## src/rtl/mem_arb_pkg.sv

```systemverilog
// Shared types and default memory-map constants for the ROM/RAM access arbiter.
package mem_arb_pkg;

    typedef enum logic [1:0] {
        ST_IDLE   = 2'd0,
        ST_ACCESS = 2'd1,
        ST_RESP   = 2'd2
    } arb_state_t;

    typedef enum logic {
        PORT_IF = 1'b0,
        PORT_D  = 1'b1
    } port_id_t;

    localparam int unsigned DEF_BIT_WIDTH = 32;
    localparam logic [31:0] DEF_ROM_BASE  = 32'h0040_0000;
    localparam logic [31:0] DEF_RAM_BASE  = 32'h1001_0000;
    localparam logic [31:0] DEF_ROM_BYTES = 32'h0000_1000;
    localparam logic [31:0] DEF_RAM_BYTES = 32'h0000_1000;

    function automatic logic is_word_aligned(input logic [1:0] lsbs);
        return lsbs == 2'b00;
    endfunction

endpackage

```

## src/rtl/mem_addr_decode.sv

```systemverilog
// Combinational ROM/RAM window decode and access-legality check for one byte address.
module mem_addr_decode
    import mem_arb_pkg::*;
#(
    parameter int                   BIT_WIDTH = DEF_BIT_WIDTH,
    parameter logic [BIT_WIDTH-1:0] ROM_BASE  = BIT_WIDTH'(DEF_ROM_BASE),
    parameter logic [BIT_WIDTH-1:0] RAM_BASE  = BIT_WIDTH'(DEF_RAM_BASE),
    parameter logic [BIT_WIDTH-1:0] ROM_BYTES = BIT_WIDTH'(DEF_ROM_BYTES),
    parameter logic [BIT_WIDTH-1:0] RAM_BYTES = BIT_WIDTH'(DEF_RAM_BYTES)
) (
    input  logic [BIT_WIDTH-1:0] i_addr,
    input  logic                 i_is_store,
    input  logic                 i_is_fetch,
    output logic                 o_in_rom,
    output logic                 o_in_ram,
    output logic                 o_fault
);

    // One extra bit on every operand so base+size never wraps to a small limit.
    logic [BIT_WIDTH:0] w_addr_ext;
    logic [BIT_WIDTH:0] w_rom_lo;
    logic [BIT_WIDTH:0] w_rom_hi;
    logic [BIT_WIDTH:0] w_ram_lo;
    logic [BIT_WIDTH:0] w_ram_hi;

    assign w_addr_ext = {1'b0, i_addr};
    assign w_rom_lo   = {1'b0, ROM_BASE};
    assign w_rom_hi   = {1'b0, ROM_BASE} + {1'b0, ROM_BYTES};
    assign w_ram_lo   = {1'b0, RAM_BASE};
    assign w_ram_hi   = {1'b0, RAM_BASE} + {1'b0, RAM_BYTES};

    assign o_in_rom = (w_addr_ext >= w_rom_lo) && (w_addr_ext < w_rom_hi);
    assign o_in_ram = (w_addr_ext >= w_ram_lo) && (w_addr_ext < w_ram_hi);

    assign o_fault = !is_word_aligned(i_addr[1:0])
                   || !(o_in_rom || o_in_ram)
                   || (i_is_store && o_in_rom)
                   || (i_is_fetch && o_in_ram);

endmodule

```

## src/rtl/mem_access_arbiter.sv

```systemverilog
// Shares the single ROM/RAM port between fetch and data requesters via an IDLE/ACCESS/RESP FSM.
// Define MEM_ARB_ROUND_ROBIN_EN for round-robin tie-breaking; default is fixed data-over-fetch.
module mem_access_arbiter
    import mem_arb_pkg::*;
#(
    parameter int                   BIT_WIDTH = DEF_BIT_WIDTH,
    parameter logic [BIT_WIDTH-1:0] ROM_BASE  = BIT_WIDTH'(DEF_ROM_BASE),
    parameter logic [BIT_WIDTH-1:0] RAM_BASE  = BIT_WIDTH'(DEF_RAM_BASE),
    parameter logic [BIT_WIDTH-1:0] ROM_BYTES = BIT_WIDTH'(DEF_ROM_BYTES),
    parameter logic [BIT_WIDTH-1:0] RAM_BYTES = BIT_WIDTH'(DEF_RAM_BYTES)
) (
    input  logic                 clk,
    input  logic                 rst,
    input  logic                 if_req,
    input  logic [BIT_WIDTH-1:0] if_addr,
    output logic                 if_gnt,
    output logic                 if_rvalid,
    output logic [BIT_WIDTH-1:0] if_rdata,
    output logic                 if_err,
    input  logic                 d_req,
    input  logic                 d_we,
    input  logic [BIT_WIDTH-1:0] d_addr,
    input  logic [BIT_WIDTH-1:0] d_wdata,
    output logic                 d_gnt,
    output logic                 d_rvalid,
    output logic [BIT_WIDTH-1:0] d_rdata,
    output logic                 d_err,
    output logic [BIT_WIDTH-1:0] mem_addr,
    output logic [BIT_WIDTH-1:0] mem_wdata,
    output logic                 mem_we,
    input  logic [BIT_WIDTH-1:0] mem_rdata
);

    arb_state_t           r_state;
    port_id_t             r_port;
    logic                 r_we;
    logic                 r_fault;
    logic                 r_in_rom;
    logic                 r_in_ram;
    logic [BIT_WIDTH-1:0] r_mem_addr;
    logic [BIT_WIDTH-1:0] r_mem_wdata;
    logic [BIT_WIDTH-1:0] r_resp_data;
    logic                 r_if_gnt;
    logic                 r_d_gnt;
    logic                 r_if_rvalid;
    logic                 r_d_rvalid;
    logic                 r_if_err;
    logic                 r_d_err;
    logic [BIT_WIDTH-1:0] r_if_rdata;
    logic [BIT_WIDTH-1:0] r_d_rdata;

    logic                 w_any_req;
    logic                 w_pick_d;
    port_id_t             w_win_port;
    logic [BIT_WIDTH-1:0] w_win_addr;
    logic                 w_win_we;
    logic                 w_dec_in_rom;
    logic                 w_dec_in_ram;
    logic                 w_dec_fault;
    logic                 w_read_ok;

    assign w_any_req = if_req || d_req;

`ifdef MEM_ARB_ROUND_ROBIN_EN
    port_id_t r_last_port;

    // On a tie the port that did not win last time goes first.
    assign w_pick_d = d_req && (!if_req || (r_last_port == PORT_IF));

    always_ff @(posedge clk) begin
        if (!rst) begin
            r_last_port <= PORT_IF;
        end else if ((r_state == ST_IDLE) && w_any_req) begin
            r_last_port <= w_win_port;
        end
    end
`else
    assign w_pick_d = d_req;
`endif

    assign w_win_port = w_pick_d ? PORT_D : PORT_IF;
    assign w_win_addr = w_pick_d ? d_addr : if_addr;
    assign w_win_we   = w_pick_d && d_we;

    mem_addr_decode #(
        .BIT_WIDTH (BIT_WIDTH),
        .ROM_BASE  (ROM_BASE),
        .RAM_BASE  (RAM_BASE),
        .ROM_BYTES (ROM_BYTES),
        .RAM_BYTES (RAM_BYTES)
    ) u_decode (
        .i_addr     (w_win_addr),
        .i_is_store (w_win_we),
        .i_is_fetch (!w_pick_d),
        .o_in_rom   (w_dec_in_rom),
        .o_in_ram   (w_dec_in_ram),
        .o_fault    (w_dec_fault)
    );

    assign w_read_ok = !r_fault && !r_we && (r_in_rom || r_in_ram);

    // NOTE: mem_we is qualified by rst so a store caught by reset never reaches the memory edge.
    assign mem_we = (r_state == ST_ACCESS) && r_we && r_in_ram && !r_fault && rst;

    // NOTE: all state updates use <= so every branch sees the pre-edge values of the other registers.
    always_ff @(posedge clk) begin
        if (!rst) begin
            r_state     <= ST_IDLE;
            r_port      <= PORT_IF;
            r_we        <= 1'b0;
            r_fault     <= 1'b0;
            r_in_rom    <= 1'b0;
            r_in_ram    <= 1'b0;
            r_mem_addr  <= '0;
            r_mem_wdata <= '0;
            r_resp_data <= '0;
            r_if_gnt    <= 1'b0;
            r_d_gnt     <= 1'b0;
            r_if_rvalid <= 1'b0;
            r_d_rvalid  <= 1'b0;
            r_if_err    <= 1'b0;
            r_d_err     <= 1'b0;
            r_if_rdata  <= '0;
            r_d_rdata   <= '0;
        end else begin
            r_if_gnt    <= 1'b0;
            r_d_gnt     <= 1'b0;
            r_if_rvalid <= 1'b0;
            r_d_rvalid  <= 1'b0;
            r_if_err    <= 1'b0;
            r_d_err     <= 1'b0;

            case (r_state)
                ST_IDLE: begin
                    if (w_any_req) begin
                        r_port     <= w_win_port;
                        r_mem_addr <= w_win_addr;
                        r_we       <= w_win_we;
                        r_fault    <= w_dec_fault;
                        r_in_rom   <= w_dec_in_rom;
                        r_in_ram   <= w_dec_in_ram;
                        if (w_pick_d) begin
                            r_mem_wdata <= d_wdata;
                        end
                        r_d_gnt    <= w_pick_d;
                        r_if_gnt   <= !w_pick_d;
                        r_state    <= ST_ACCESS;
                    end
                end

                ST_ACCESS: begin
                    r_resp_data <= w_read_ok ? mem_rdata : '0;
                    r_state     <= ST_RESP;
                end

                ST_RESP: begin
                    if (r_port == PORT_D) begin
                        r_d_rvalid <= 1'b1;
                        r_d_err    <= r_fault;
                        r_d_rdata  <= r_resp_data;
                    end else begin
                        r_if_rvalid <= 1'b1;
                        r_if_err    <= r_fault;
                        r_if_rdata  <= r_resp_data;
                    end
                    r_state <= ST_IDLE;
                end

                default: r_state <= ST_IDLE;
            endcase
        end
    end

    assign if_gnt    = r_if_gnt;
    assign if_rvalid = r_if_rvalid;
    assign if_rdata  = r_if_rdata;
    assign if_err    = r_if_err;
    assign d_gnt     = r_d_gnt;
    assign d_rvalid  = r_d_rvalid;
    assign d_rdata   = r_d_rdata;
    assign d_err     = r_d_err;
    assign mem_addr  = r_mem_addr;
    assign mem_wdata = r_mem_wdata;

endmodule

```

## config.mk

```make
export PLATFORM = asap7
export DESIGN_NAME = mem_access_arbiter
export DESIGN_NICKNAME = d
export VERILOG_FILES = /design/src/rtl/mem_arb_pkg.sv /design/src/rtl/mem_addr_decode.sv /design/src/rtl/mem_access_arbiter.sv
export SDC_FILE = /design/constraint.sdc
export NUM_CORES = 1
export LEC_CHECK = 0
export BUFFER_PORTS_ARGS = -buffer_cell BUFx2_ASAP7_75t_R
export CAP_MARGIN = 20
export CORE_MARGIN = 1
export CORE_UTILIZATION = 45
export CORNER = TC
export CTS_BUF_LIST = BUFx4_ASAP7_75t_R
export CTS_CLUSTER_DIAMETER = 20
export DETAILED_ROUTE_END_ITERATION = 10
export HOLD_SLACK_MARGIN = 8.0
export PLACE_DENSITY = 0.81
export SLEW_MARGIN = 40
export SYNTH_ARGS = -nofsm -noshare
export SYNTH_HDL_FRONTEND = slang
export SYNTH_SLANG_ARGS = --single-unit
export TNS_END_PERCENT = 5
```

## constraint.sdc

```tcl
# times in ps, capacitances in fF
create_clock -name clk -period 250 [get_ports clk]
set_clock_uncertainty 5 [all_clocks]
set_input_delay 62.5 -clock clk [delete_from_list [all_inputs] [get_ports clk]]
set_output_delay 62.5 -clock clk [all_outputs]
set_load 1 [all_outputs]
```

==> results of run 1 <==
cell type report:
| cell class | instances | area [um2] |
|---|---|---|
| repair buffers | 355 | 27.9 |
| clock inverters | 14 | 2.76 |
| flip-flops and latches | 173 | 50.4 |
| fillers | 1191 | 98.5 |
| multi-input cells | 448 | 45.4 |
| clock buffers | 17 | 1.74 |
| well taps | 114 | 3.32 |
| inverters | 174 | 7.65 |
power by group through the flow:
stage	Sequential (mW)	Combinational, mW	Clock (mW)
6_report	0.898	0.337	0.497
4_1_cts	0.899	0.332	0.501
3_5_place_dp	0.935	0.319	0
5_1_grt	0.901	0.353	0.523
3_3_place_gp	0.935	0.316	0
2_1_floorplan	0.932	0.205	0
cells in the final DEF, fill, tap and decap left out, types with 3 or more instances in the layout:
cell	netlist	final
BUFx2	54	309
DFFHQNx1	173	173
INVx1	173	172
OA211x2	128	128
NAND2x1	101	101
AND2x2	70	70
BUFx3	4	35
OR2x2	34	34
AO22x1	32	32
AO21x1	31	31
BUFx4	0	17
AND3x1	9	8
OA21x2	7	7
BUFx6f	1	7
OAI21x1	5	5
AOI21x1	5	5
OR4x1	5	5
OR3x1	5	5
INVx4	0	5
NOR2x1	4	4
CKINVDCx6p67	0	4
OR5x1	3	3
synth_stat cells (all sizes together):
cell type  count  area [um2]
OAI22          1       0.146
OR3            5       0.437
BUF           61        4.90
AO21          31        2.71
AND4           2       0.219
INV          174        7.64
AND3           9       0.787
OA21           7       0.714
NOR2           4       0.350
OR5            3       0.350
AO22          32        4.20
OR2           34        2.97
OAI21          5       0.583
DFFHQN       173        50.4
OR4            5       0.510
AOI21          5       0.583
AND2          70        6.12
NAND2        101        8.84
OA211        128        14.9
NOR3           2       0.321
AND5           1       0.117
AOI22          2       0.292
OA31           1       0.219
what timing repair did:
item                                    in CTS  in global routing
setup buffers                                3                  0
hold endpoints to repair                    35                 16
hold buffers                                35                 16
endpoints found under the setup margin       1                 31
pin swaps                                    1                  0
gates resized for setup                      2                 10
layer usage:
| layer | track usage | routed length, um |
|---|---|---|
| M7 | 0 | 0 |
| M6 | 0 | 0 |
| M5 | 0.0283 | 107 |
| M4 | 0.0559 | 359 |
| M3 | 0.179 | 1080 |
| M2 | 0.198 | 865 |
critical path: cells and delay by family (launching register included):
kind,cells,cell delay (ps)
flops,1,61
buf+inv,2,32
simple gates,2,53
worst min-delay path by stage:
stage	cells after the start	slack, ps	startpoint	to
after floorplan	2	62	r_fault	d_err
after global placement	2	67	r_we	r_we
after detailed placement	2	69	r_we	r_we
after CTS	3	8	mem_rdata[20]	r_resp_data[20]
after global routing	3	8	mem_rdata[28]	r_resp_data[28]
final	3	13	mem_rdata[9]	r_resp_data[9]
logic make-up (layout without fill, tap and decap cells):
family / Yosys count / after routing / share of synthesized area
and+or+nand+nor: 236 / 236 / 0.194
AOI/OAI and AO/OA: 212 / 212 / 0.225
buffers and inverters: 235 / 560 / 0.116
DFF: 173 / 173 / 0.465
state kept, by name (all words and copies together) (netlist names), 2 cells and up:
signal and count:
d_rdata 32, if_rdata 32, mem_addr 32, mem_wdata 32, r_resp_data 32, r_state 2
metrics by stage:
| step | power, mW | std cells | utilization | setup slack (ps) | TNS, ps |
|---|---|---|---|---|---|
| after floorplan | 1.14 | 856 | - | 1.32 | 0 |
| final | 1.73 | 1295 | 0.586 | -38.7 | -862 |
| after CTS | 1.73 | 1279 | 0.580 | -43.0 | -43.0 |
| after detailed placement | 1.25 | 1210 | 0.549 | -31.0 | -1424 |
| after global placement | 1.25 | 1210 | 0.549 | -29.8 | -1406 |
| after global routing | 1.78 | 1295 | 0.586 | -50.9 | -55.9 |
==> flow_metrics.py, run 1 <==
metrics = {
    "status": {
        "outcome": "finished with violations",
        "violations": "setup timing",
    },
    "worst_setup_path": {
        "end_kind": "output port",
        "cpPeakStageDelay_ps": 61,
        "slowest_stage": "DFFHQNx1",
        "crit_chain": "INVx2, AND3x1, AND3x1, BUFx3",
        "critPathKind": "register to output port",
        "reg2reg_depth": 6,
        "r2r_slack_ps": -0.9,
        "crit_start": "r_state[0]",
        "cp_common_cell": "AND3x1",
        "crit_required_ps": 183,
        "critical_path.endpoint": "mem_we",
        "worstPathArrival_ps": 221,
        "worstPathMaxFanout": 2,
        "timing.rr.end": "if_rdata[29]",
        "r2r-start": "r_state[1]",
        "cp-start-kind": "register",
    },
    "sta": {
        "finalCriticalPeriod_ps": 289,
        "hold_slack_ps": 13.2,
        "report.final.slew_viol_count": 0,
        "period_share": 1.15,
        "worst_pin_slew_ps": 311,
        "rsz0062_at_grt": "true",
        "setup_violations": 58,
        "setup_ws_ps": -38.7,
        "clock.fmax_ghz": 3.46,
        "hold_viol": 0,
        "relSlewSlack": 0.0276,
    },
    "synth": {
        "yosysSeqAreaShare": 0.465,
        "postSynthAreaPerCell_um2": 0.127,
        "synth-seq-cells": 173,
        "syn_area_um2": 108,
        "syn_nets": 989,
        "ys_types": 29,
        "yosysWarnings": 1,
        "synthCells": 856,
    },
    "power": {
        "p_seq_frac": 0.519,
        "p_sw_mw": 0.504,
        "switching_share": 0.291,
        "p_int_mw": 1.23,
        "power_density_nw_per_um2": 12400,
        "peakVddDrop_mv": 4.11,
        "combPwrFrac": 0.195,
        "pwr-share-clk": 0.287,
        "power.leakage_nw": 132,
    },
    "cts": {
        "cts_sinks": 173,
        "cts_made_buffers": 17,
        "cts_tree": "done",
        "path_clk_slew_ps": 32,
        "cts_root_buffer": "BUFx4",
        "htree_levels": 4,
        "clock_latency_ps": 77,
        "clock_path_buffers": 2,
    },
    "global_routing": {
        "overflow": 0,
        "grt_max_degree": 173,
        "grt_usage": 0.0936,
        "grt_pass1_vias": 7983,
        "grt_pass1_wl_um": 3750,
    },
    "detailed_routing": {
        "drt_iter0_markers": 138,
        "wirelength_um": 2410,
        "vias": 8379,
        "ant_nets": 0,
        "drt-vias-per-instance": 6.47,
        "wl_per_cell_um": 1.86,
        "drtPass1Iterations": 3,
        "remaining_drc_errors": 0,
    },
    "die": {
        "die_x_um": 17.5,
        "die-area_um2": 307,
        "initial_core_util": 0.456,
        "io_pins": 268,
        "core_area_um2": 238,
        "rows": 57,
        "die_h_um": 17.5,
    },
    "final_layout": {
        "finalNetCount": 1302,
        "final_cell_area_um2": 139,
        "syn2layout_area_growth_pct": 28.4,
        "antennaDiodeCount": 0,
        "drive_above_1_share": 0.533,
    },
    "placement": {
        "gp_congestion": 0.558,
        "place_area_um2": 131,
        "dp_hpwl_um": 1750,
        "io_buffers": 267,
    },
    "hold_path": {
        "hp-class": "input pin to register",
    },
    "flow_run": {
        "drv_cap": 0,
    },
}
(Power assumes the default switching activity.)
==> run 2, diff against run 1 <==
- CORE_UTILIZATION: 45 -> 35
- PLACE_DENSITY: 0.81 -> 0.67
- RECOVER_POWER: not set -> 50
==> flow_metrics.py, run 2 (same netlist as run 1, synthesis figures left out) <==
metrics = {
    "status": {
        "outcome": "finished with violations",
        "violations": "setup timing",
    },
    "power": {
        "switching_share": 0.279,
        "power_density_nw_per_um2": 12200,
        "combPwrFrac": 0.206,
        "peakVddDrop_mv": 3.38,
        "p_seq_frac": 0.528,
        "p_sw_mw": 0.476,
        "p_int_mw": 1.23,
        "power.leakage_nw": 133,
        "pwr-share-clk": 0.266,
        "power.total_mw": 1.70,
    },
    "die": {
        "die_h_um": 19.6,
        "initial_core_util": 0.357,
        "core_area_um2": 303,
        "die-area_um2": 384,
        "rows": 64,
        "io_pins": 268,
        "die_x_um": 19.6,
    },
    "worst_setup_path": {
        "crit_required_ps": 183,
        "worstPathMaxFanout": 2,
        "end_kind": "output port",
        "timing.rr.end": "mem_wdata[4]",
        "r2r_slack_ps": -13,
        "cp-start-kind": "register",
        "critical_path.endpoint": "mem_we",
        "reg2reg_depth": 5,
        "r2r-start": "r_state[0]",
        "critPathKind": "register to output port",
        "crit_start": "r_state[0]",
        "worstPathArrival_ps": 226,
    },
    "detailed_routing": {
        "remaining_drc_errors": 0,
        "ant_nets": 0,
        "drt_iter0_markers": 162,
        "wirelength_um": 2520,
        "drtPass1Iterations": 4,
        "vias": 8105,
        "wl_per_cell_um": 1.90,
        "drt-vias-per-instance": 6.13,
    },
    "hold_path": {
        "hp-class": "input pin to register",
    },
    "sta": {
        "period_share": 1.18,
        "relSlewSlack": 0.509,
        "hold_viol": 0,
        "worst_pin_slew_ps": 157,
        "setup_violations": 48,
        "setup_ws_ps": -43.9,
        "rsz0062_at_grt": "true",
        "clock.fmax_ghz": 3.40,
        "report.final.slew_viol_count": 0,
        "finalCriticalPeriod_ps": 294,
    },
    "cts": {
        "htree_levels": 4,
        "cts_sinks": 173,
        "clock_path_buffers": 2,
        "path_clk_slew_ps": 31,
        "cts_root_buffer": "BUFx4",
        "clock_latency_ps": 79,
        "cts_made_buffers": 17,
        "cts_tree": "done",
    },
    "final_layout": {
        "fin_util": 0.460,
        "finalNetCount": 1315,
        "nFillCells": 1511,
        "layout_common_cells": "BUFx2, DFFHQNx1, INVx1",
        "final_cell_area_um2": 140,
        "final_common_cell": "BUFx2",
        "antennaDiodeCount": 0,
        "syn2layout_area_growth_pct": 28.8,
        "drive_above_1_share": 0.539,
        "stdcell_count": 1323,
    },
    "placement": {
        "dpl.cell_count": 1225,
        "dp_hpwl_um": 1810,
        "place_area_um2": 131,
        "io_buffers": 267,
        "gp_congestion": 0.548,
    },
    "global_routing": {
        "grt_pass1_wl_um": 3800,
        "grt_pass1_vias": 7601,
        "grt_max_degree": 108,
        "overflow": 0,
        "grt_usage": 0.0779,
    },
    "flow_run": {
        "drv_cap": 0,
    },
}
run 2: cell count changes in the layout (fill, tap and decap cells not counted), sizes merged:
cell,delta
BUF,+13
CKINVDC,-5
INV,+6
run 2: worst max-delay path, cell delays in order, from the launching register on:
cell and delay [ps]:
DFFHQNx1 61, INVx2 12, AND3x1 28, AND3x1 26, BUFx3 19
run 2: layout make-up:
| class | instances | area [um2] | area share |
|---|---|---|---|
| sequential | 173 | 50.4 | 0.361 |
| clock inverter | 15 | 1.44 | 0.0103 |
| inverter | 174 | 7.65 | 0.0548 |
| multi-input combinational | 448 | 45.5 | 0.326 |
| timing repair buffer | 368 | 29.2 | 0.209 |
| tap | 128 | 3.73 | 0.0267 |
| clock buffer | 17 | 1.74 | 0.0124 |
run 2: stage by stage:
step	setup TNS (ps)	hold slack (ps)	setup slack [ps]
3_5_place_dp	-1599	68.0	-37.3
2_1_floorplan	0	61.6	1.32
6_report	-412	14.9	-43.9
5_1_grt	-1026	8.44	-57.4
4_1_cts	-59.9	8.34	-47.1
3_3_place_gp	-1583	67.6	-35.3
run 2: worst min-delay path by stage:
stage | startpoint | endpoint | cells after the start
4_1_cts | mem_rdata[24] | r_resp_data[24] | 3
3_3_place_gp | r_we | r_we | 2
3_5_place_dp | r_we | r_we | 2
2_1_floorplan | r_fault | d_err | 2
5_1_grt | mem_rdata[15] | r_resp_data[15] | 3
6_report | d_we | r_we | 4
run 2: timing repair:
item                       in CTS  in global routing
gates cloned                    0                  2
setup buffers                   3                  2
resized for setup               2                 27
hold buffers                   33                 26
hold endpoints to repair       33                 26
setup endpoints to repair       1                 57
pin swaps                       1                  1
run 2: power groups by stage:
stage	clock network [mW]	registers [mW]	logic (mW)
2_1_floorplan	0	0.932	0.205
4_1_cts	0.466	0.899	0.332
3_3_place_gp	0	0.935	0.319
5_1_grt	0.487	0.901	0.371
6_report	0.454	0.899	0.351
3_5_place_dp	0	0.935	0.320
run 2: routing by layer:
| layer | vias to the layer above | GRT usage | routed length (um) |
|---|---|---|---|
| M4 | 132 | 0.0501 | 321 |
| M6 | 0 | 0 | 0 |
| M1 | 3414 | - | - |
| M7 | - | 0 | 0 |
| M2 | 4098 | 0.167 | 986 |
| M5 | 0 | 0.0254 | 104 |
| M3 | 461 | 0.142 | 1100 |
==> run 3, diff against run 2 <==
- TNS_END_PERCENT: 5 -> not set
==> flow_metrics.py, run 3 (same netlist as run 1, synthesis figures left out) <==
metrics = {
    "worst_setup_path": {
        "crit_required_ps": 183,
        "timing.rr.end": "mem_wdata[1]",
        "cp-start-kind": "register",
        "crit_start": "r_state[0]",
        "end_kind": "output port",
        "critical_path.endpoint": "mem_we",
        "slowest_stage": "DFFHQNx1",
        "reg2reg_depth": 5,
        "worstPathArrival_ps": 226,
        "cp_common_cell": "AND3x1",
        "crit_chain": "INVx2, AND3x1, AND3x1, BUFx3",
        "critPathKind": "register to output port",
        "cpLargestDelayFamily": "flip-flops",
        "worstPathBufferInverterCount": 2,
        "r2r_slack_ps": -15,
        "r2r-start": "r_state[0]",
        "cpPeakStageDelay_ps": 61,
        "worst-path-stages": 4,
        "worstPathMaxFanout": 2,
    },
    "final_layout": {
        "layout_common_cells": "BUFx2, DFFHQNx1, INVx1",
        "final_cell_area_um2": 142,
        "finalNetCount": 1337,
        "nFillCells": 1517,
        "fin_util": 0.467,
        "stdcell_count": 1345,
        "syn2layout_area_growth_pct": 30.6,
        "final_common_cell": "BUFx2",
        "antennaDiodeCount": 0,
        "drive_above_1_share": 0.551,
    },
    "global_routing": {
        "grt_pass1_vias": 7601,
        "grt_usage": 0.0779,
        "grt_max_degree": 108,
        "grt_pass1_wl_um": 3800,
        "overflow": 0,
    },
    "detailed_routing": {
        "route.layer.m2.wl_um": 1010,
        "drt_iter0_markers": 171,
        "vias": 8217,
        "wl_m3_um": 1120,
        "ant_nets": 0,
        "drtPass1Iterations": 3,
        "wl_m4_um": 316,
        "wirelength_um": 2560,
        "drt-vias-per-instance": 6.11,
        "wl_per_cell_um": 1.90,
        "remaining_drc_errors": 0,
    },
    "cts": {
        "cts_made_buffers": 17,
        "path_clk_slew_ps": 31,
        "clock_latency_ps": 79,
        "cts_root_buffer": "BUFx4",
        "cts_sinks": 173,
        "clock_path_buffers": 2,
        "cts_tree": "done",
        "htree_levels": 4,
    },
    "die": {
        "io_pins": 268,
        "die_x_um": 19.6,
        "die_h_um": 19.6,
        "core_area_um2": 303,
        "rows": 64,
        "initial_core_util": 0.357,
        "die-area_um2": 384,
    },
    "flow_run": {
        "drv_cap": 0,
    },
    "sta": {
        "relSlewSlack": 0.597,
        "worst_pin_slew_ps": 129,
        "clock.fmax_ghz": 3.41,
        "setup_ws_ps": -43.4,
        "report.final.slew_viol_count": 0,
        "rsz0062_at_grt": "true",
        "finalCriticalPeriod_ps": 293,
        "hold_viol": 0,
        "setup_violations": 40,
        "period_share": 1.17,
    },
    "placement": {
        "io_buffers": 267,
        "place_area_um2": 131,
        "dpl.cell_count": 1225,
        "gp_congestion": 0.548,
        "dp_hpwl_um": 1810,
    },
    "power": {
        "power_density_nw_per_um2": 12100,
        "peakVddDrop_mv": 3.38,
        "power.leakage_nw": 135,
    },
    "status": {
        "violations": "setup timing",
        "outcome": "finished with violations",
    },
    "hold_path": {
        "hp-class": "input pin to register",
    },
}
## run 3: cell count changes in the layout (fill, tap and decap cells not counted)
cell / delta
BUFx2: +16
BUFx6f: -1
BUFx3: +5
BUFx10: +1
AND3x1: -1
NAND2x2: +3
BUFx4: +1
NAND2x1: -3
AND3x2: +1
## run 3: worst reg2reg max path, stage delays in order, from the launching register on
cell and delay, ps:
DFFHQNx1 62, BUFx3 25, AND3x1 24, BUFx2 63
OR2x2 45, OA211x2 26
## run 3: area by class of cell
class | instances | area (um2) | area share
flip-flops and latches | 173 | 50.4 | 0.356
multi-input cells | 448 | 45.7 | 0.322
repair buffers | 390 | 30.9 | 0.218
clock inverters | 15 | 1.44 | 0.0102
inverters | 174 | 7.65 | 0.0541
well taps | 128 | 3.73 | 0.0264
clock buffers | 17 | 1.74 | 0.0123
## run 3: where the power goes
part           switching (mW)  leakage (nW)  internal [mW]
combinational           0.157          93.4          0.211
sequential             0.0197          38.5          0.878
clock                   0.305          3.41          0.149
total                   0.481           135           1.24
## run 3: what timing repair did
| item | CTS | global route |
|---|---|---|
| endpoints found under the setup margin | 1 | 57 |
| pin swaps | 1 | 2 |
| gates cloned | 0 | 3 |
| setup buffers | 3 | 23 |
| hold buffers | 33 | 26 |
| endpoints found under the hold margin | 33 | 26 |
| gates resized for setup | 2 | 17 |
## run 3: worst min path at each step
stage                        from               to  slack [ps]  cells after the start
floorplan                 r_fault            d_err          62                      2
global placement             r_we             r_we          68                      2
detailed placement           r_we             r_we          68                      2
CTS                 mem_rdata[24]  r_resp_data[24]           8                      3
global route        mem_rdata[15]  r_resp_data[15]           8                      3
finish                       d_we             r_we          15                      4
## run 3: per-stage QoR
stage	TNS [ps]	total power, mW	hold slack, ps	setup WS (ps)
2_1_floorplan	0	1.14	61.6	1.32
3_3_place_gp	-1583	1.25	67.6	-35.3
3_5_place_dp	-1599	1.25	68.0	-37.3
4_1_cts	-59.9	1.70	8.34	-47.1
5_1_grt	-947	1.78	8.44	-57.4
6_report	-452	1.72	14.7	-43.4
## run 3: routing by layer
layer | global-route usage | up-vias | part of all wire
M2 | 0.167 | 4168 | 0.40
M4 | 0.0501 | 126 | 0.12
M6 | 0 | 0 | 0
M5 | 0.0254 | 2 | 0.041
M7 | 0 | - | 0
M3 | 0.142 | 463 | 0.44
M1 | - | 3458 | -
